[src/rtl/multicycle_sequencer_pkg.sv]
// Shared types and constants for the multi-cycle sequencer (package seq_pkg).
// Holds the state enum, the opcode/ALU/select/branch encodings and the opcode class helpers.
package seq_pkg;

  typedef enum logic [2:0] {
    S_FETCH     = 3'd0,
    S_DECODE    = 3'd1,
    S_EXECUTE   = 3'd2,
    S_MEM       = 3'd3,
    S_WRITEBACK = 3'd4,
    S_HALT      = 3'd5
  } stateT;

  localparam logic [3:0] OP_NOP   = 4'h0;
  localparam logic [3:0] OP_ADD   = 4'h1;
  localparam logic [3:0] OP_SUB   = 4'h2;
  localparam logic [3:0] OP_AND   = 4'h3;
  localparam logic [3:0] OP_OR    = 4'h4;
  localparam logic [3:0] OP_XOR   = 4'h5;
  localparam logic [3:0] OP_NOT   = 4'h6;
  localparam logic [3:0] OP_SLT   = 4'h7;
  localparam logic [3:0] OP_LI    = 4'h8;
  localparam logic [3:0] OP_LUI   = 4'h9;
  localparam logic [3:0] OP_LOAD  = 4'hA;
  localparam logic [3:0] OP_STORE = 4'hB;
  localparam logic [3:0] OP_BEQ   = 4'hC;
  localparam logic [3:0] OP_BNE   = 4'hD;
  localparam logic [3:0] OP_JUMP  = 4'hE;
  localparam logic [3:0] OP_HALT  = 4'hF;

  localparam logic [2:0] ALU_ADD = 3'd0;
  localparam logic [2:0] ALU_SUB = 3'd1;
  localparam logic [2:0] ALU_AND = 3'd2;
  localparam logic [2:0] ALU_OR  = 3'd3;
  localparam logic [2:0] ALU_XOR = 3'd4;
  localparam logic [2:0] ALU_NOT = 3'd5;
  localparam logic [2:0] ALU_SLT = 3'd6;

  localparam logic [1:0] SEL_ALU   = 2'b00;
  localparam logic [1:0] SEL_MEM   = 2'b01;
  localparam logic [1:0] SEL_SHIFT = 2'b10;

  localparam logic [3:0] BR_INC = 4'b0000;
  localparam logic [3:0] BR_EQ  = 4'b0001;
  localparam logic [3:0] BR_NE  = 4'b0010;
  localparam logic [3:0] BR_JMP = 4'b0100;

  typedef struct packed {
    logic       pcWrite;
    logic       regWrite;
    logic       dataMemoryFlag;
    logic       memRead;
    logic [3:0] branchUnitSignals;
    logic [2:0] aluOp;
    logic       shiftUnit;
    logic [1:0] mainSelect;
    logic       halted;
  } ctrlT;

  // ALU, LI and LUI finish through WRITEBACK without touching data memory.
  function automatic logic isRegOp(input logic [3:0] op);
    return (op >= OP_ADD) && (op <= OP_LUI);
  endfunction

  function automatic logic isMemOp(input logic [3:0] op);
    return (op == OP_LOAD) || (op == OP_STORE);
  endfunction

endpackage

[src/rtl/multicycle_sequencer_if.sv]
// Controller-to-datapath bundle; master = sequencer, slave = datapath.
// instrRetired exists only when PERF_COUNTERS_EN is defined.
interface multicycle_sequencer_if #(
  parameter int OPCODE_W = 4
`ifdef PERF_COUNTERS_EN
  , parameter int CNT_W  = 16
`endif
);
  logic [OPCODE_W-1:0] opcode;
  logic                memReady;
  logic                pcWrite;
  logic                regWrite;
  logic                dataMemoryFlag;
  logic                memRead;
  logic [3:0]          branchUnitSignals;
  logic [2:0]          ALUOp;
  logic                shiftUnit;
  logic [1:0]          mainSelect;
  logic                halted;
`ifdef PERF_COUNTERS_EN
  logic [CNT_W-1:0]    instrRetired;
`endif

  modport master (
    input  opcode, memReady,
    output pcWrite, regWrite, dataMemoryFlag, memRead, branchUnitSignals,
           ALUOp, shiftUnit, mainSelect, halted
`ifdef PERF_COUNTERS_EN
    , output instrRetired
`endif
  );

  modport slave (
    output opcode, memReady,
    input  pcWrite, regWrite, dataMemoryFlag, memRead, branchUnitSignals,
           ALUOp, shiftUnit, mainSelect, halted
`ifdef PERF_COUNTERS_EN
    , input instrRetired
`endif
  );
endinterface

[src/rtl/multicycle_sequencer_decode.sv]
// Combinational map from (state, latched opcode) to the control bundle.
// memReady only qualifies the PC update of a STORE completing in MEM.
module seq_decode
  import seq_pkg::*;
(
  input  stateT      state,
  input  logic [3:0] latchedOpcode,
  input  logic       memReady,
  output ctrlT       ctrl
);

  ctrlT sel;

  // Instruction-level select values, held from EXECUTE to the last state.
  always_comb begin
    sel = '0;
    case (latchedOpcode)
      OP_ADD:   sel.aluOp = ALU_ADD;
      OP_SUB:   sel.aluOp = ALU_SUB;
      OP_AND:   sel.aluOp = ALU_AND;
      OP_OR:    sel.aluOp = ALU_OR;
      OP_XOR:   sel.aluOp = ALU_XOR;
      OP_NOT:   sel.aluOp = ALU_NOT;
      OP_SLT:   sel.aluOp = ALU_SLT;
      OP_LI: begin
        sel.mainSelect = SEL_SHIFT;
        sel.shiftUnit  = 1'b0;
      end
      OP_LUI: begin
        sel.mainSelect = SEL_SHIFT;
        sel.shiftUnit  = 1'b1;
      end
      OP_LOAD:  sel.mainSelect        = SEL_MEM;
      OP_BEQ:   sel.branchUnitSignals = BR_EQ;
      OP_BNE:   sel.branchUnitSignals = BR_NE;
      OP_JUMP:  sel.branchUnitSignals = BR_JMP;
      default:  sel = '0;
    endcase
  end

  // Per-state strobes layered on top of the held selects.
  always_comb begin
    ctrl = '0;
    case (state)
      S_EXECUTE: begin
        ctrl = sel;
        if (isRegOp(latchedOpcode) || isMemOp(latchedOpcode)) begin
          ctrl.pcWrite = 1'b0;
        end else begin
          ctrl.pcWrite = 1'b1;
        end
      end
      S_MEM: begin
        ctrl                = sel;
        ctrl.memRead        = (latchedOpcode == OP_LOAD);
        ctrl.dataMemoryFlag = (latchedOpcode == OP_STORE);
        // A STORE retires in the very cycle memory acknowledges it.
        ctrl.pcWrite        = (latchedOpcode == OP_STORE) && memReady;
      end
      S_WRITEBACK: begin
        ctrl          = sel;
        ctrl.regWrite = 1'b1;
        ctrl.pcWrite  = 1'b1;
      end
      S_HALT:  ctrl.halted = 1'b1;
      default: ctrl = '0;
    endcase
  end

endmodule

[src/rtl/multicycle_sequencer.sv]
// Multi-cycle FSM controller: FETCH/DECODE/EXECUTE/MEM/WRITEBACK plus absorbing HALT.
// Optional retired-instruction counter guarded by PERF_COUNTERS_EN.
module multicycle_sequencer
  import seq_pkg::*;
#(
  parameter int                  OPCODE_W    = 4,
  parameter logic [OPCODE_W-1:0] HALT_OPCODE = OP_HALT
`ifdef PERF_COUNTERS_EN
  , parameter int                CNT_W       = 16
`endif
)(
  input logic                  clk,
  input logic                  reset,
  multicycle_sequencer_if.master bus
);

  stateT               state;
  stateT               nextState;
  logic [OPCODE_W-1:0] latchedOpcode;
  ctrlT                ctrl;

  // State register and opcode capture at the DECODE edge.
  always_ff @(posedge clk) begin
    if (reset) begin
      state         <= S_FETCH;
      latchedOpcode <= '0;
    end else begin
      state <= nextState;
      if (state == S_DECODE) begin
        latchedOpcode <= bus.opcode;
      end else begin
        latchedOpcode <= latchedOpcode;
      end
    end
  end

  // Transition logic; EXECUTE and MEM branch on the latched opcode class.
  always_comb begin
    nextState = state;
    case (state)
      S_FETCH: nextState = S_DECODE;
      S_DECODE: begin
        if (bus.opcode == HALT_OPCODE) begin
          nextState = S_HALT;
        end else begin
          nextState = S_EXECUTE;
        end
      end
      S_EXECUTE: begin
        if (isRegOp(latchedOpcode)) begin
          nextState = S_WRITEBACK;
        end else if (isMemOp(latchedOpcode)) begin
          nextState = S_MEM;
        end else begin
          nextState = S_FETCH;
        end
      end
      S_MEM: begin
        if (!bus.memReady) begin
          nextState = S_MEM;
        end else if (latchedOpcode == OP_LOAD) begin
          nextState = S_WRITEBACK;
        end else begin
          nextState = S_FETCH;
        end
      end
      S_WRITEBACK: nextState = S_FETCH;
      S_HALT:      nextState = S_HALT;
      default:     nextState = S_FETCH;
    endcase
  end

  seq_decode uDecode (
    .state         (state),
    .latchedOpcode (latchedOpcode),
    .memReady      (bus.memReady),
    .ctrl          (ctrl)
  );

  assign bus.pcWrite           = ctrl.pcWrite;
  assign bus.regWrite          = ctrl.regWrite;
  assign bus.dataMemoryFlag    = ctrl.dataMemoryFlag;
  assign bus.memRead           = ctrl.memRead;
  assign bus.branchUnitSignals = ctrl.branchUnitSignals;
  assign bus.ALUOp             = ctrl.aluOp;
  assign bus.shiftUnit         = ctrl.shiftUnit;
  assign bus.mainSelect        = ctrl.mainSelect;
  assign bus.halted            = ctrl.halted;

`ifdef PERF_COUNTERS_EN
  logic [CNT_W-1:0] retiredCount;

  // One count per PC update; wraps naturally and holds in HALT.
  always_ff @(posedge clk) begin
    if (reset) begin
      retiredCount <= '0;
    end else if (ctrl.pcWrite) begin
      retiredCount <= retiredCount + {{(CNT_W-1){1'b0}}, 1'b1};
    end else begin
      retiredCount <= retiredCount;
    end
  end

  assign bus.instrRetired = retiredCount;
`endif

endmodule

[src/flat_wrapper.sv]
// flat-port wrapper written by rule: the top's interface ports become plain ports
module multicycle_sequencer_flat import seq_pkg::*;
#(
  parameter int                  OPCODE_W    = 4,
  parameter logic [OPCODE_W-1:0] HALT_OPCODE = OP_HALT

)
  (clk, reset, bus_opcode, bus_memReady, bus_pcWrite, bus_regWrite, bus_dataMemoryFlag, bus_memRead, bus_branchUnitSignals, bus_ALUOp, bus_shiftUnit, bus_mainSelect, bus_halted);
  multicycle_sequencer_if #(.OPCODE_W(OPCODE_W)) bus_i ();
  input logic clk;
  input logic reset;
  input wire logic [$bits(bus_i.opcode)-1:0] bus_opcode;
  input wire logic [$bits(bus_i.memReady)-1:0] bus_memReady;
  output wire logic [$bits(bus_i.pcWrite)-1:0] bus_pcWrite;
  output wire logic [$bits(bus_i.regWrite)-1:0] bus_regWrite;
  output wire logic [$bits(bus_i.dataMemoryFlag)-1:0] bus_dataMemoryFlag;
  output wire logic [$bits(bus_i.memRead)-1:0] bus_memRead;
  output wire logic [$bits(bus_i.branchUnitSignals)-1:0] bus_branchUnitSignals;
  output wire logic [$bits(bus_i.ALUOp)-1:0] bus_ALUOp;
  output wire logic [$bits(bus_i.shiftUnit)-1:0] bus_shiftUnit;
  output wire logic [$bits(bus_i.mainSelect)-1:0] bus_mainSelect;
  output wire logic [$bits(bus_i.halted)-1:0] bus_halted;
  assign bus_i.opcode = bus_opcode;
  assign bus_i.memReady = bus_memReady;
  assign bus_pcWrite = bus_i.pcWrite;
  assign bus_regWrite = bus_i.regWrite;
  assign bus_dataMemoryFlag = bus_i.dataMemoryFlag;
  assign bus_memRead = bus_i.memRead;
  assign bus_branchUnitSignals = bus_i.branchUnitSignals;
  assign bus_ALUOp = bus_i.ALUOp;
  assign bus_shiftUnit = bus_i.shiftUnit;
  assign bus_mainSelect = bus_i.mainSelect;
  assign bus_halted = bus_i.halted;
  multicycle_sequencer #(.OPCODE_W(OPCODE_W), .HALT_OPCODE(HALT_OPCODE)) u_core (.clk(clk), .reset(reset), .bus(bus_i));
endmodule
[config.mk]
export PLATFORM = ihp-sg13g2
export DESIGN_NAME = multicycle_sequencer_flat
export DESIGN_NICKNAME = d
export VERILOG_FILES = /design/src/rtl/multicycle_sequencer_pkg.sv /design/src/rtl/multicycle_sequencer_if.sv /design/src/rtl/multicycle_sequencer_decode.sv /design/src/rtl/multicycle_sequencer.sv /design/src/flat_wrapper.sv
export SDC_FILE = /design/constraint.sdc
export NUM_CORES = 1
export LEC_CHECK = 0
export BUFFER_PORTS_ARGS = -buffer_cell sg13g2_buf_2
export CAP_MARGIN = 30
export CORE_AREA = 24 24 87 90
export DETAILED_ROUTE_END_ITERATION = 10
export DIE_AREA = 0 0 111 114
export HOLD_SLACK_MARGIN = 0.03
export PLACE_DENSITY = 0.45
export SLEW_MARGIN = 30
export SYNTH_ARGS = -nofsm -noshare
export SYNTH_HDL_FRONTEND = slang
export SYNTH_SLANG_ARGS = --single-unit
[constraint.sdc]
create_clock -name clk -period 0.8 [get_ports clk]
set_input_delay 0.12 -clock clk [delete_from_list [all_inputs] [get_ports clk]]
set_output_delay 0.12 -clock clk [all_outputs]
set_load 0.01 [all_outputs]
* Word level (Yosys, flattened, before mapping)
Index checks and enable logic that the tools add are counted.
** Storage, ports and cells
- Word-level logic and storage cells :: 42
- Output and inout port bits :: 15
- Flip-flop bits (word level) :: 7
- Input port bits :: 7
** Cells by class
- Muxes and demuxes :: 13
- Reductions and logical operators :: 6
- $lt $le $gt $ge :: 2
- Equal/unequal tests :: 19
** Operator list (count)
- $pmux 14 s3 :: 1
- $eq 4x4->1 const B :: 8
- $pmux 3 s6 :: 1
- $eq 4x3->1 const B :: 4
- $pmux 3 s5 :: 1
- $mux 3 :: 4
- $pmux 3 s3 :: 1
- $eq 4x2->1 const B :: 2
- $eq 3x2->1 const B :: 2
- $eq 3x3->1 const B :: 2
- $ge 4x1->1 const B :: 1
- $le 4x4->1 const B :: 1
- $pmux 2 s2 :: 1
- $eq 3x1->1 const B :: 1
- $logic_not 3->1 :: 1
- $mux 1 :: 3
- $logic_and 1x1->1 :: 2
- $logic_or 1x1->1 :: 2
- $mux 2 :: 1
- $reduce_or 2->1 :: 1

* Logic depth before layout (Yosys ltp)
Gate-level depths: netlist of run 1.
- Word-level depth :: 5
- Depth in mapped cells :: 5

* Cells and area by module
A second synthesis of run 1 with hierarchy kept.
** Unflattened totals
- Cell total of the unflattened synthesis :: 82
- Area total of the unflattened synthesis :: 1050.5 sq um
** By module, submodules not included
- multicycle_sequencer :: area each 729.4 sq um, sequential area each 342.9 sq um, cells each 44, instances 1
- seq_decode :: area each 321.1 sq um, sequential area each 0.0 sq um, cells each 38, instances 1

* Least setup slack after synthesis of run 1
No wires, ideal clock.
- Kind :: reg-to-output
- Start :: register u_core.state[1]
- End :: output bus_branchUnitSignals[1]
- Data required time :: 0.680 ns
- Data arrival time :: 0.717 ns
- Setup slack :: -0.037 ns
- Cell stages (with the launch flop) :: 5
- Cell sequence :: dfrbpq_1 -> nand2b_2 -> o21ai_1 -> nand3_1 -> nor2_1
** On the way
- Longest elaborated chain between the ends :: 2
** Ends and longest elaborated chain
- start: declaration :: RTL line multicycle_sequencer.sv:17 : stateT state;
- start signal: assignment :: RTL line multicycle_sequencer.sv:28 : state <= nextState;
- $eq 3x3->1 / $eq 3x2->1 (equally long branches)
- $pmux 14 s3 * :: RTL line multicycle_sequencer_decode.sv:44 : case (state)
- end: declaration :: RTL line flat_wrapper.sv:18 : output wire logic [$bits(bus_i.branchUnitSignals)-1:0] bus_branchUnitSignals;
Mark *: on every way between the ends. The rest lies on a longest branch, timed or not.

* Worst setup path after layout of run 1
- Start :: register u_core.latchedOpcode[2]
- End :: output bus_pcWrite
** On the way
- Longest elaborated chain between the ends :: 5
** Ends and longest elaborated chain
- start: declaration :: RTL line multicycle_sequencer.sv:19 : logic [OPCODE_W-1:0] latchedOpcode;
- start signal: assignment :: RTL line multicycle_sequencer.sv:30 : latchedOpcode <= bus.opcode;
- start signal: assignment :: RTL line multicycle_sequencer.sv:32 : latchedOpcode <= latchedOpcode;
- $ge 4x1->1 (tied with other cells) :: RTL line multicycle_sequencer_pkg.sv:62 : return (op >= OP_ADD) && (op <= OP_LUI);
- $logic_and 1x1->1 / $logic_or 1x1->1 (equally long branches) :: RTL line multicycle_sequencer_pkg.sv:62, multicycle_sequencer_pkg.sv:66
- $logic_or 1x1->1 :: RTL line multicycle_sequencer_decode.sv:47 : if (isRegOp(latchedOpcode) || isMemOp(latchedOpcode)) begin
- $mux 1 :: RTL line multicycle_sequencer_decode.sv:47
- $pmux 14 s3 * :: RTL line multicycle_sequencer_decode.sv:44
- end: declaration :: RTL line flat_wrapper.sv:14 : output wire logic [$bits(bus_i.pcWrite)-1:0] bus_pcWrite;
Marks and branches as above.

==> results.cfg, run 1 <==
[logic_synthesis]
post_synth.cell_area_avg_um2 = 12.70
synth.top_cell.area_share = 0.3253
synth_area_leaders = dfrbpq_1 (33%), nand2_1 (6.9%), nor2_1 (6.9%), o21ai_1 (6.9%), a21oi_1 (5.2%)
yosysWarningCount = 1
yosysTopAreaCell = dfrbpq_1
synth_seq_cells = 7
ys_seq_area_frac = 0.3253
synth_commonest_cells = nand2_1 (10), nor2_1 (10), o21ai_1 (8)
netlist_area_mm2 = 0.001054
ys_types = 25
yosys_most_used_dff = dfrbpq_1
synthCells = 83

[routing]
antenna_left = 0
viasPerCell = 4.931
vias = 710
drt_iter0_drc = 32
drc = 0
dr.pass1.iters = 3
wire_per_inst_um = 19.72
routed_wl_um = 2839

[clock_tree]
path_clk_slew_ns = 0.04
clockBufferDepth = 2
cts_tree = done
insertion_delay_ns = 0.16
hold_buffers = 0
cts_inserted_buffers = 3
cts.sinks = 7
htreeDepth = 1
cts-root-buf = buf_2

[setup_path]
end_kind = output port
setup.worst_path.class = reg -> out
required_ns = 0.68
cp.arrival_ns = 0.99
start_kind = flop
r2r_cells = 7
crit_fanout = 3

[grt]
grt_pass1_vias = 758
grtUsagemetal4 = 0
grtUsagemetal2 = 0.07173
grt_start_max_net_pins = 9
antenna_found_initial = 0
grt_pass1_wl_um = 4356
grtUsagemetal3 = 0.05598
grt_util_all_layers = 0.03147
globalRouteOverflowTotal = 0
grt-busiest-layer = Metal2

[sta]
hold_violations = 0
drv_slew = 0
setup_slack_ns = -0.3135
finalSetupTns_ns = -3.264
rsz0062_at_grt = true
max_freq_ghz = 0.8981
tightest_slew_ns = 0.1690
fin_hold_ws_ns = 0.1387
finalSetupViolCount = 19
min_period_ns = 1.113
clock_skew_ns = 0.006857
drv_fanout = 0
fin_crit_sh = 1.392
relSlewSlack = 0.9326

[place]
gp_congestion = 0.5378
dpl_cell_area_mm2 = 0.001461
dp_slack_ns = -0.1124
hpwlAfterDp_um = 2239
numPortBuffers = 20

[pwr]
finalPower_w = 0.001107
p_per_area_mw_per_mm2 = 659.4
power.leakage_nw = 135.4
vdd_drop_max_uv = 4438

[floorplanning]
die_y_um = 114
die_x_um = 111
pin_count = 22
num_tap_cells = 0
core-area_mm2 = 0.003803
fp-row-count = 16
start_util = 0.2772
die_area_mm2 = 0.01265

[finish]
area.growth.synth_to_final_pct = 59.21
drive_above_1_share = 0.4097
final_nets = 152
final_cell_area_mm2 = 0.001678
n_antenna_cell = 0

[run_status]
violations = setup timing
status = complete, but fails checks

[job]
drv_cap = 0

[hold_path]
hp-class = in -> reg
min_path_cells = 3
## per-stage QoR
step | util | std cells
2_1_floorplan | - | 89
3_3_place_gp | 0.3841 | 133
4_1_cts | 0.4103 | 140
5_1_grt | 0.4413 | 144
3_5_place_dp | 0.3841 | 133
6_report | 0.4413 | 144
## logic make-up after synthesis
| logic type | after synthesis | share of synthesized area |
|---|---|---|
| other | 2 | 0.01377 |
| buffers and inverters | 7 | 0.06197 |
| AND/OR/NAND/NOR | 47 | 0.4062 |
| AO/OA/AOI/OAI | 20 | 0.1927 |
| flip-flops | 7 | 0.3253 |
## worst max-delay path, stage by stage, from the launching register on
cell and delay, ns:
dfrbpq_2 0.20, or3_1 0.16, or2_1 0.11, a221oi_1 0.17, a21o_1 0.12, buf_2 0.09
## registers in the layout, summed over array words and instances, names as in the netlist
name                  count
u_core.latchedOpcode      4
u_core.state              3
## power by group
part	switching [W]	internal (W)	total, W
clock network	0.0000868	0.0000779	0.000165
logic	0.000193	0.000198	0.000391
registers	0.0000224	0.000528	0.000551
## layout by cell type, fill, tap and decap left out
cell type	synthesis	routed
or2_1	2	2
nor2b_2	0	2
tielo	1	1
nor2_1	10	5
nand2b_1	5	4
a22oi_1	2	2
tiehi	1	7
nand2_2	0	5
nor2b_1	6	4
nor3_1	3	1
or3_1	1	1
o21ai_1	8	8
a21oi_1	6	6
dfrbpq_2	0	5
inv_1	3	4
dfrbpq_1	7	2
a221oi_1	2	2
buf_8	1	3
nor4_2	1	3
and2_1	1	1
nand3_1	2	2
nand2_1	10	5
nand2b_2	3	4
a21o_1	2	2
nor2_2	0	5
buf_1	1	25
nand4_1	1	1
nor3_2	0	2
buf_2	2	29
buf_4	0	1
## layout make-up
type / count / area, um^2
sequential: 7 / 352.0
inverter: 3 / 16.33
clock buffer: 3 / 27.22
tie: 8 / 58.06
fill: 267 / 2125
timing repair buffer: 55 / 502.6
clock inverter: 1 / 5.443
multi-input combinational: 67 / 716.7
## metal layers
metal / part of all wire / wire length, um / vias up
Metal1: - / - / 401
Metal5: 0 / 0 / -
Metal2: 0.51 / 1447 / 305
Metal4: 0.0018 / 5 / 0
Metal3: 0.49 / 1385 / 4
## path summary, 6_finish.rpt
| check | startpoint | endpoint | slack (ns) |
|---|---|---|---|
| worst min-delay path | bus_opcode[2] | u_core.latchedOpcode[2]$_SDFFE_PP0P_ | 0.14 |
| worst min register to register | u_core.state[1]$_SDFF_PP0_ | u_core.state[0]$_SDFF_PP0_ | 0.39 |
| worst max-delay path | u_core.latchedOpcode[2]$_SDFFE_PP0P_ | bus_pcWrite | -0.31 |
| worst max register to register | u_core.latchedOpcode[2]$_SDFFE_PP0P_ | u_core.state[2]$_SDFF_PP0_ | -0.07 |
## what timing repair did
| item | in CTS | in global routing |
|---|---|---|
| resized for setup | 8 | 18 |
| setup buffers | 3 | 5 |
| pin swaps | 10 | 10 |
| setup endpoints to repair | 20 | 21 |
| cloned | 0 | 0 |
Note: power is estimated with default switching activity, not from simulation.
==> inputs of run 2 (changes only) <==
--- a/config.mk
+++ b/config.mk
@@ -5,13 +5,14 @@
 export SDC_FILE = /design/constraint.sdc
 export NUM_CORES = 1
 export LEC_CHECK = 0
+export ABC_AREA = 1
 export BUFFER_PORTS_ARGS = -buffer_cell sg13g2_buf_2
 export CAP_MARGIN = 30
 export CORE_AREA = 24 24 87 90
 export DETAILED_ROUTE_END_ITERATION = 10
 export DIE_AREA = 0 0 111 114
 export HOLD_SLACK_MARGIN = 0.03
-export PLACE_DENSITY = 0.45
+export PLACE_DENSITY = 0.44
 export SLEW_MARGIN = 30
 export SYNTH_ARGS = -nofsm -noshare
 export SYNTH_HDL_FRONTEND = slang
==> run 2 against run 1 <==
Effect of this change: maximum frequency up 8.3%; the run still ends with setup timing unresolved; combinational power up 24%; highest routed layer unchanged; utilization down 2.7 points; sequential share of layout area up 1.2 points; cell count down 1.4%; wire length down 11%; worst setup slack better by 0.086 ns; clock-buffer cell count unchanged; largest cell class unchanged.
==> results.cfg, run 2 <==
[logic_synthesis]
ys_seq_area_frac = 0.3375
ys_types = 20
synth_seq_cells = 7
synthCells = 85
synth_area_leaders = dfrbpq_1 (34%), nor2_1 (12%), nand2_1 (7.1%), a21oi_1 (5.4%), nand3_1 (5.4%)
post_synth.cell_area_avg_um2 = 11.95
synth.top_cell.area_share = 0.3375
synth.most_common_cell = nor2_1
synth_commonest_cells = nor2_1 (17), nand2_1 (10), dfrbpq_1 (7), inv_1 (7)
yosysTopAreaCell = dfrbpq_1
yosysWarningCount = 1
netlist_area_mm2 = 0.001016
yosys_most_used_dff = dfrbpq_1

[grt]
grt_pass1_wl_um = 4233
grt_pass1_vias = 752
grt_start_max_net_pins = 7
antenna_found_initial = 0
grt_util_all_layers = 0.03016
globalRouteOverflowTotal = 0

[pwr]
seqPwrFrac = 0.486
finalPower_w = 0.001250
p_comb_frac = 0.389
switching_power_w = 0.0003771
p_per_area_mw_per_mm2 = 792.6
p_int_w = 0.0008725
vdd_drop_max_uv = 5173
power.leakage_nw = 141.8
switching_share = 0.3017
clkPwrFrac = 0.125

[run_status]
violations = setup timing
status = complete, but fails checks

[clock_tree]
insertion_delay_ns = 0.15
cts.sinks = 7
cts_tree = done
cts-root-buf = buf_2
htreeDepth = 1
cts_inserted_buffers = 3
path_clk_slew_ns = 0.05
clockBufferDepth = 2

[setup_path]
cp.arrival_ns = 0.91
cp_slowest_cell = dfrbpq_2
start_kind = flop
startpoint = u_core.state[2]$_SDFF_PP0_
r2r_cells = 7
worst-path-stages = 8
crit_top_cell = buf_2
end_kind = output port
cp_top_family = buffers and inverters
worstPathCellList = inv_8 > nor3_2 > inv_2 > nand2_2 > buf_2 > inv_4 > nor4_2 > buf_2
slowest_delay_ns = 0.22
setup.worst_path.class = reg -> out
cp-endpoint = bus_ALUOp[2]
path_buf_inv = 5
required_ns = 0.68
rr_endpoint = u_core.state[1]$_SDFF_PP0_
r2r_slack_ns = -0.08
crit_fanout = 4
regToRegStartpoint = u_core.state[2]$_SDFF_PP0_

[sta]
drv_fanout = 0
max_freq_ghz = 0.9729
fin_crit_sh = 1.285
hold_violations = 0
relSlewSlack = 0.9411
clock_skew_ns = 0.002601
tightest_slew_ns = 0.1477
rsz0062_at_grt = true
setup_slack_ns = -0.2278
min_period_ns = 1.028
finalSetupViolCount = 17
drv_slew = 0

[routing]
wire_per_inst_um = 17.73
vias = 678
viasPerCell = 4.775
routed_wl_um = 2517
dr.pass1.iters = 2
antenna_left = 0
drc = 0
drt_iter0_drc = 33

[floorplanning]
die_x_um = 111
core-area_mm2 = 0.003803
pin_count = 22
die_y_um = 114
start_util = 0.2672
fp-row-count = 16
num_tap_cells = 0
die_area_mm2 = 0.01265

[hold_path]
hp-class = in -> reg

[finish]
final_nets = 150
regMostFlops = u_core.latchedOpcode
final_common_cell = buf_2
stdcell_count = 142
final_core_util = 0.4146
largest_register_ffs = 4
nFillCells = 276
area.growth.synth_to_final_pct = 55.18
final_cell_area_mm2 = 0.001577
n_antenna_cell = 0
most-common-layout-cells = buf_2 (26), buf_1 (23), nor2_1 (13), nand2_1 (9)
drive_above_1_share = 0.3803
reg.largest.list = u_core.latchedOpcode: 4 flops, u_core.state: 3 flops

[job]
drv_cap = 0

[place]
dpl_cell_area_mm2 = 0.001408
gp_congestion = 0.5312
placed_cells = 129
hpwlAfterDp_um = 2159
numPortBuffers = 20
==> run 2: cell types whose count changed in the layout (fill, tap and decap cells not counted), moves of 4 or more <==
cell / previous run / this run
nor2_1: 5 / 13
nor3_2: 2 / 6
nand2_1: 5 / 9
nand2b_2: 4 / 0
nand3_1: 2 / 6
==> run 2: metal layers <==
layer	track usage	share of wire	wire length, um	vias to the layer above
Metal1	-	-	-	383
Metal5	0	0	0	-
Metal2	0.06556	0.45	1131	291
Metal4	0	0.013	32	0
Metal3	0.05598	0.54	1353	4
==> run 2: worst register-to-register path, stage delays in order, from the launching register on <==
cell and delay (ns):
dfrbpq_2 0.21, inv_8 0.03, buf_1 0.07, nand3_1 0.10
buf_1 0.10, o21ai_1 0.13, nor2_1 0.06, nor2_1 0.06
==> run 2: timing repair <==
| action | in CTS | in global routing |
|---|---|---|
| setup buffers | 7 | 7 |
| resized for setup | 3 | 12 |
| endpoints found under the setup margin | 20 | 21 |
| cloned | 0 | 0 |
| hold buffers | 0 | 0 |
| pin swaps | 4 | 3 |
==> run 2: how the worst min path moves through the flow <==
stage | startpoint | to | slack, ns | cells past startpoint
3_3_place_gp | bus_opcode[1] | u_core.latchedOpcode[1]$_SDFFE_PP0P_ | 0.30 | 3
3_5_place_dp | bus_opcode[1] | u_core.latchedOpcode[1]$_SDFFE_PP0P_ | 0.30 | 3
4_1_cts | bus_opcode[1] | u_core.latchedOpcode[1]$_SDFFE_PP0P_ | 0.13 | 3
2_1_floorplan | bus_opcode[1] | u_core.latchedOpcode[1]$_SDFFE_PP0P_ | 0.22 | 2
5_1_grt | bus_opcode[1] | u_core.latchedOpcode[1]$_SDFFE_PP0P_ | 0.12 | 3
6_report | bus_opcode[1] | u_core.latchedOpcode[1]$_SDFFE_PP0P_ | 0.14 | 3
==> run 2: kinds of logic (layout without fill, tap and decap cells) <==
group | Yosys count | count (layout) | share of synthesized area
simple gates | 50 | 50 | 0.4357
buf+inv | 14 | 65 | 0.1054
compound gates | 12 | 12 | 0.1071
flops | 7 | 7 | 0.3375
other cells | 2 | 8 | 0.01429
==> run 2: cell type report <==
cell class	instances	area, um^2	area share
tie	8	58.06	0.03682
clock buffer	3	27.22	0.01726
inverter	13	105.2	0.06674
multi-input combinational	62	607.8	0.3855
sequential	7	350.2	0.2221
clock inverter	1	5.443	0.003452
timing repair buffer	48	422.8	0.2681
==> run 2: per-stage QoR <==
stage	setup TNS [ns]	hold WS (ns)	setup slack, ns
6_report	-2.777	0.1368	-0.2278
5_1_grt	-4.289	0.1226	-0.3224
4_1_cts	-3.193	0.1333	-0.2364
3_5_place_dp	-0.5514	0.2962	-0.06966
3_3_place_gp	-0.6466	0.3000	-0.07786
2_1_floorplan	-0.009860	0.2188	-0.009860
==> run 2: power groups by stage <==
stage	Sequential [W]	Combinational, W	Clock, W
after floorplan	0.000613	0.000236	0
after global placement	0.000609	0.000407	0
after detailed placement	0.000608	0.000403	0
after CTS	0.000602	0.000417	0.000162
after global routing	0.000614	0.000546	0.000184
final	0.000608	0.000486	0.000156
==> inputs of run 3 (changes only) <==
--- a/config.mk
+++ b/config.mk
@@ -11,8 +11,6 @@
 export CORE_AREA = 24 24 87 90
 export DETAILED_ROUTE_END_ITERATION = 10
 export DIE_AREA = 0 0 111 114
-export HOLD_SLACK_MARGIN = 0.03
-export PLACE_DENSITY = 0.44
 export SLEW_MARGIN = 30
 export SYNTH_ARGS = -nofsm -noshare
 export SYNTH_HDL_FRONTEND = slang
==> run 3 against run 2 <==
Effect of this change: the run still ends with setup timing unresolved; wire length grew 17%; sequential cell count is the same; combinational power grew 14%; total power grew 6.3%; via count grew 3.5%; design area grew 5.2%; critical endpoint is now bus_branchUnitSignals[1].
==> results.cfg, run 3 (synthesis gave the netlist of run 2 again) <==
[setup_path]
r2r_cells = 9
cp.arrival_ns = 0.90
worstPathCellList = inv_8 > nor3_2 > inv_2 > nand2_2 > nand3_1 > nor2b_1 > buf_2
cp_top_family = simple AND/OR/NAND/NOR gates
crit_fanout = 4
regToRegStartpoint = u_core.state[0]$_SDFF_PP0_
worst-path-stages = 7
end_kind = output port
cp_slowest_cell = dfrbpq_2
slowest_delay_ns = 0.22
setup.worst_path.class = reg -> out
start_kind = flop
required_ns = 0.68
startpoint = u_core.state[2]$_SDFF_PP0_
path_buf_inv = 3

[routing]
dr.pass1.iters = 4
drc = 0
antenna_left = 0
vias = 702
viasPerCell = 4.743
routed_wl_um = 2955
drt_iter0_drc = 47
wire_per_inst_um = 19.97

[sta]
max_freq_ghz = 0.9802
relSlewSlack = 0.9378
tightest_slew_ns = 0.1560
clock_skew_ns = 0.001539
fin_crit_sh = 1.275
rsz0062_at_grt = true
finalSetupViolCount = 20
fin_hold_ws_ns = 0.1422
drv_fanout = 0
hold_violations = 0
drv_slew = 0
min_period_ns = 1.020
setup_slack_ns = -0.2202

[grt]
grtUsagemetal3 = 0.04746
grt-busiest-layer = Metal2
grt_pass1_wl_um = 4348
grt_start_max_net_pins = 7
antenna_found_initial = 0
globalRouteOverflowTotal = 0
grtUsagemetal4 = 0
grtUsagemetal2 = 0.08369
grt_util_all_layers = 0.03155
grt_pass1_vias = 718

[pwr]
p_comb_frac = 0.417
finalPower_w = 0.001328
switching_power_w = 0.0004208
clkPwrFrac = 0.120
seqPwrFrac = 0.464
vdd_drop_max_uv = 14880
power.leakage_nw = 137.9
p_int_w = 0.0009071
switching_share = 0.3169
p_per_area_mw_per_mm2 = 800.8

[floorplanning]
pin_count = 22
die_area_mm2 = 0.01265
core-area_mm2 = 0.003803
num_tap_cells = 0
die_y_um = 114
fp-row-count = 16
die_x_um = 111
start_util = 0.2672

[place]
gp_congestion = 0.5105
placed_cells = 129
numPortBuffers = 20
hpwlAfterDp_um = 2170

[clock_tree]
insertion_delay_ns = 0.15
htreeDepth = 1
cts_inserted_buffers = 3
cts_tree = done
cts-root-buf = buf_2
clockBufferDepth = 2
cts.sinks = 7
path_clk_slew_ns = 0.05

[run_status]
status = complete, but fails checks
violations = setup timing

[finish]
nFillCells = 267
largest_register_ffs = 4
area.growth.synth_to_final_pct = 63.21
reg.largest.list = u_core.latchedOpcode: 4 flops, u_core.state: 3 flops
n_antenna_cell = 0
drive_above_1_share = 0.4257
most-common-layout-cells = buf_2 (28), buf_1 (25), nor2_1 (12), inv_1 (7), tiehi (7)
final_common_cell = buf_2
stdcell_count = 148
final_nets = 156
regMostFlops = u_core.latchedOpcode

[hold_path]
hp-class = in -> reg
min_from = bus_opcode[1]
min_path_cells = 3

[job]
drv_cap = 0
[run 3: worst paths after layout]
path	end	slack (ns)
min	u_core.latchedOpcode[1]$_SDFFE_PP0P_	0.14
max	bus_branchUnitSignals[1]	-0.22
max reg2reg	u_core.state[2]$_SDFF_PP0_	-0.11
min reg2reg	u_core.latchedOpcode[0]$_SDFFE_PP0P_	0.37
[run 3: layer usage]
| layer | routed length (um) | vias up |
|---|---|---|
| Metal1 | - | 392 |
| Metal2 | 1670 | 300 |
| Metal3 | 1231 | 10 |
| Metal4 | 53 | 0 |
| Metal5 | 0 | - |
[run 3: timing repair]
| item | CTS | global route |
|---|---|---|
| pin swaps | 10 | 7 |
| setup buffers | 12 | 4 |
| endpoints found under the setup margin | 20 | 21 |
| hold buffers | 0 | 0 |
| gates resized for setup | 19 | 7 |
[run 3: final cells by class]
type,instances,area (um^2),share of cell area
clock buffers,3,27.22,0.01641
repair buffers,54,484.4,0.2921
tie cells,8,58.06,0.03501
clock inverters,1,5.443,0.003282
inverters,13,108.9,0.06565
multi-input cells,62,622.3,0.3753
flip-flops and latches,7,352.0,0.2123
[run 3: power by group through the flow]
| stage | registers, W | clock network, W | logic (W) |
|---|---|---|---|
| floorplan | 0.000613 | 0 | 0.000236 |
| global placement | 0.000608 | 0 | 0.000393 |
| detailed placement | 0.000610 | 0 | 0.000401 |
| CTS | 0.000610 | 0.000161 | 0.000482 |
| global route | 0.000620 | 0.000178 | 0.000605 |
| finish | 0.000616 | 0.000159 | 0.000553 |
[run 3: per-stage QoR]
step / setup TNS, ns / instance area (um^2) / setup slack [ns] / utilization
2_1_floorplan: -0.009860 / 1081 / -0.009860 / -
3_3_place_gp: -0.2385 / 1408 / -0.04975 / 0.3702
3_5_place_dp: -0.4938 / 1408 / -0.07365 / 0.3702
4_1_cts: -2.936 / 1595 / -0.2348 / 0.4194
5_1_grt: -4.508 / 1658 / -0.3230 / 0.4361
6_report: -3.011 / 1658 / -0.2202 / 0.4361
[run 3: worst reg2reg max path, stage delays in order, from the launching register on]
cell and delay, ns:
dfrbpq_2 0.20, buf_4 0.09, inv_4 0.04, buf_1 0.07
nor3_2 0.10, buf_2 0.10, a21oi_2 0.04, nand2_1 0.05
nor2_1 0.04, nor2b_1 0.06
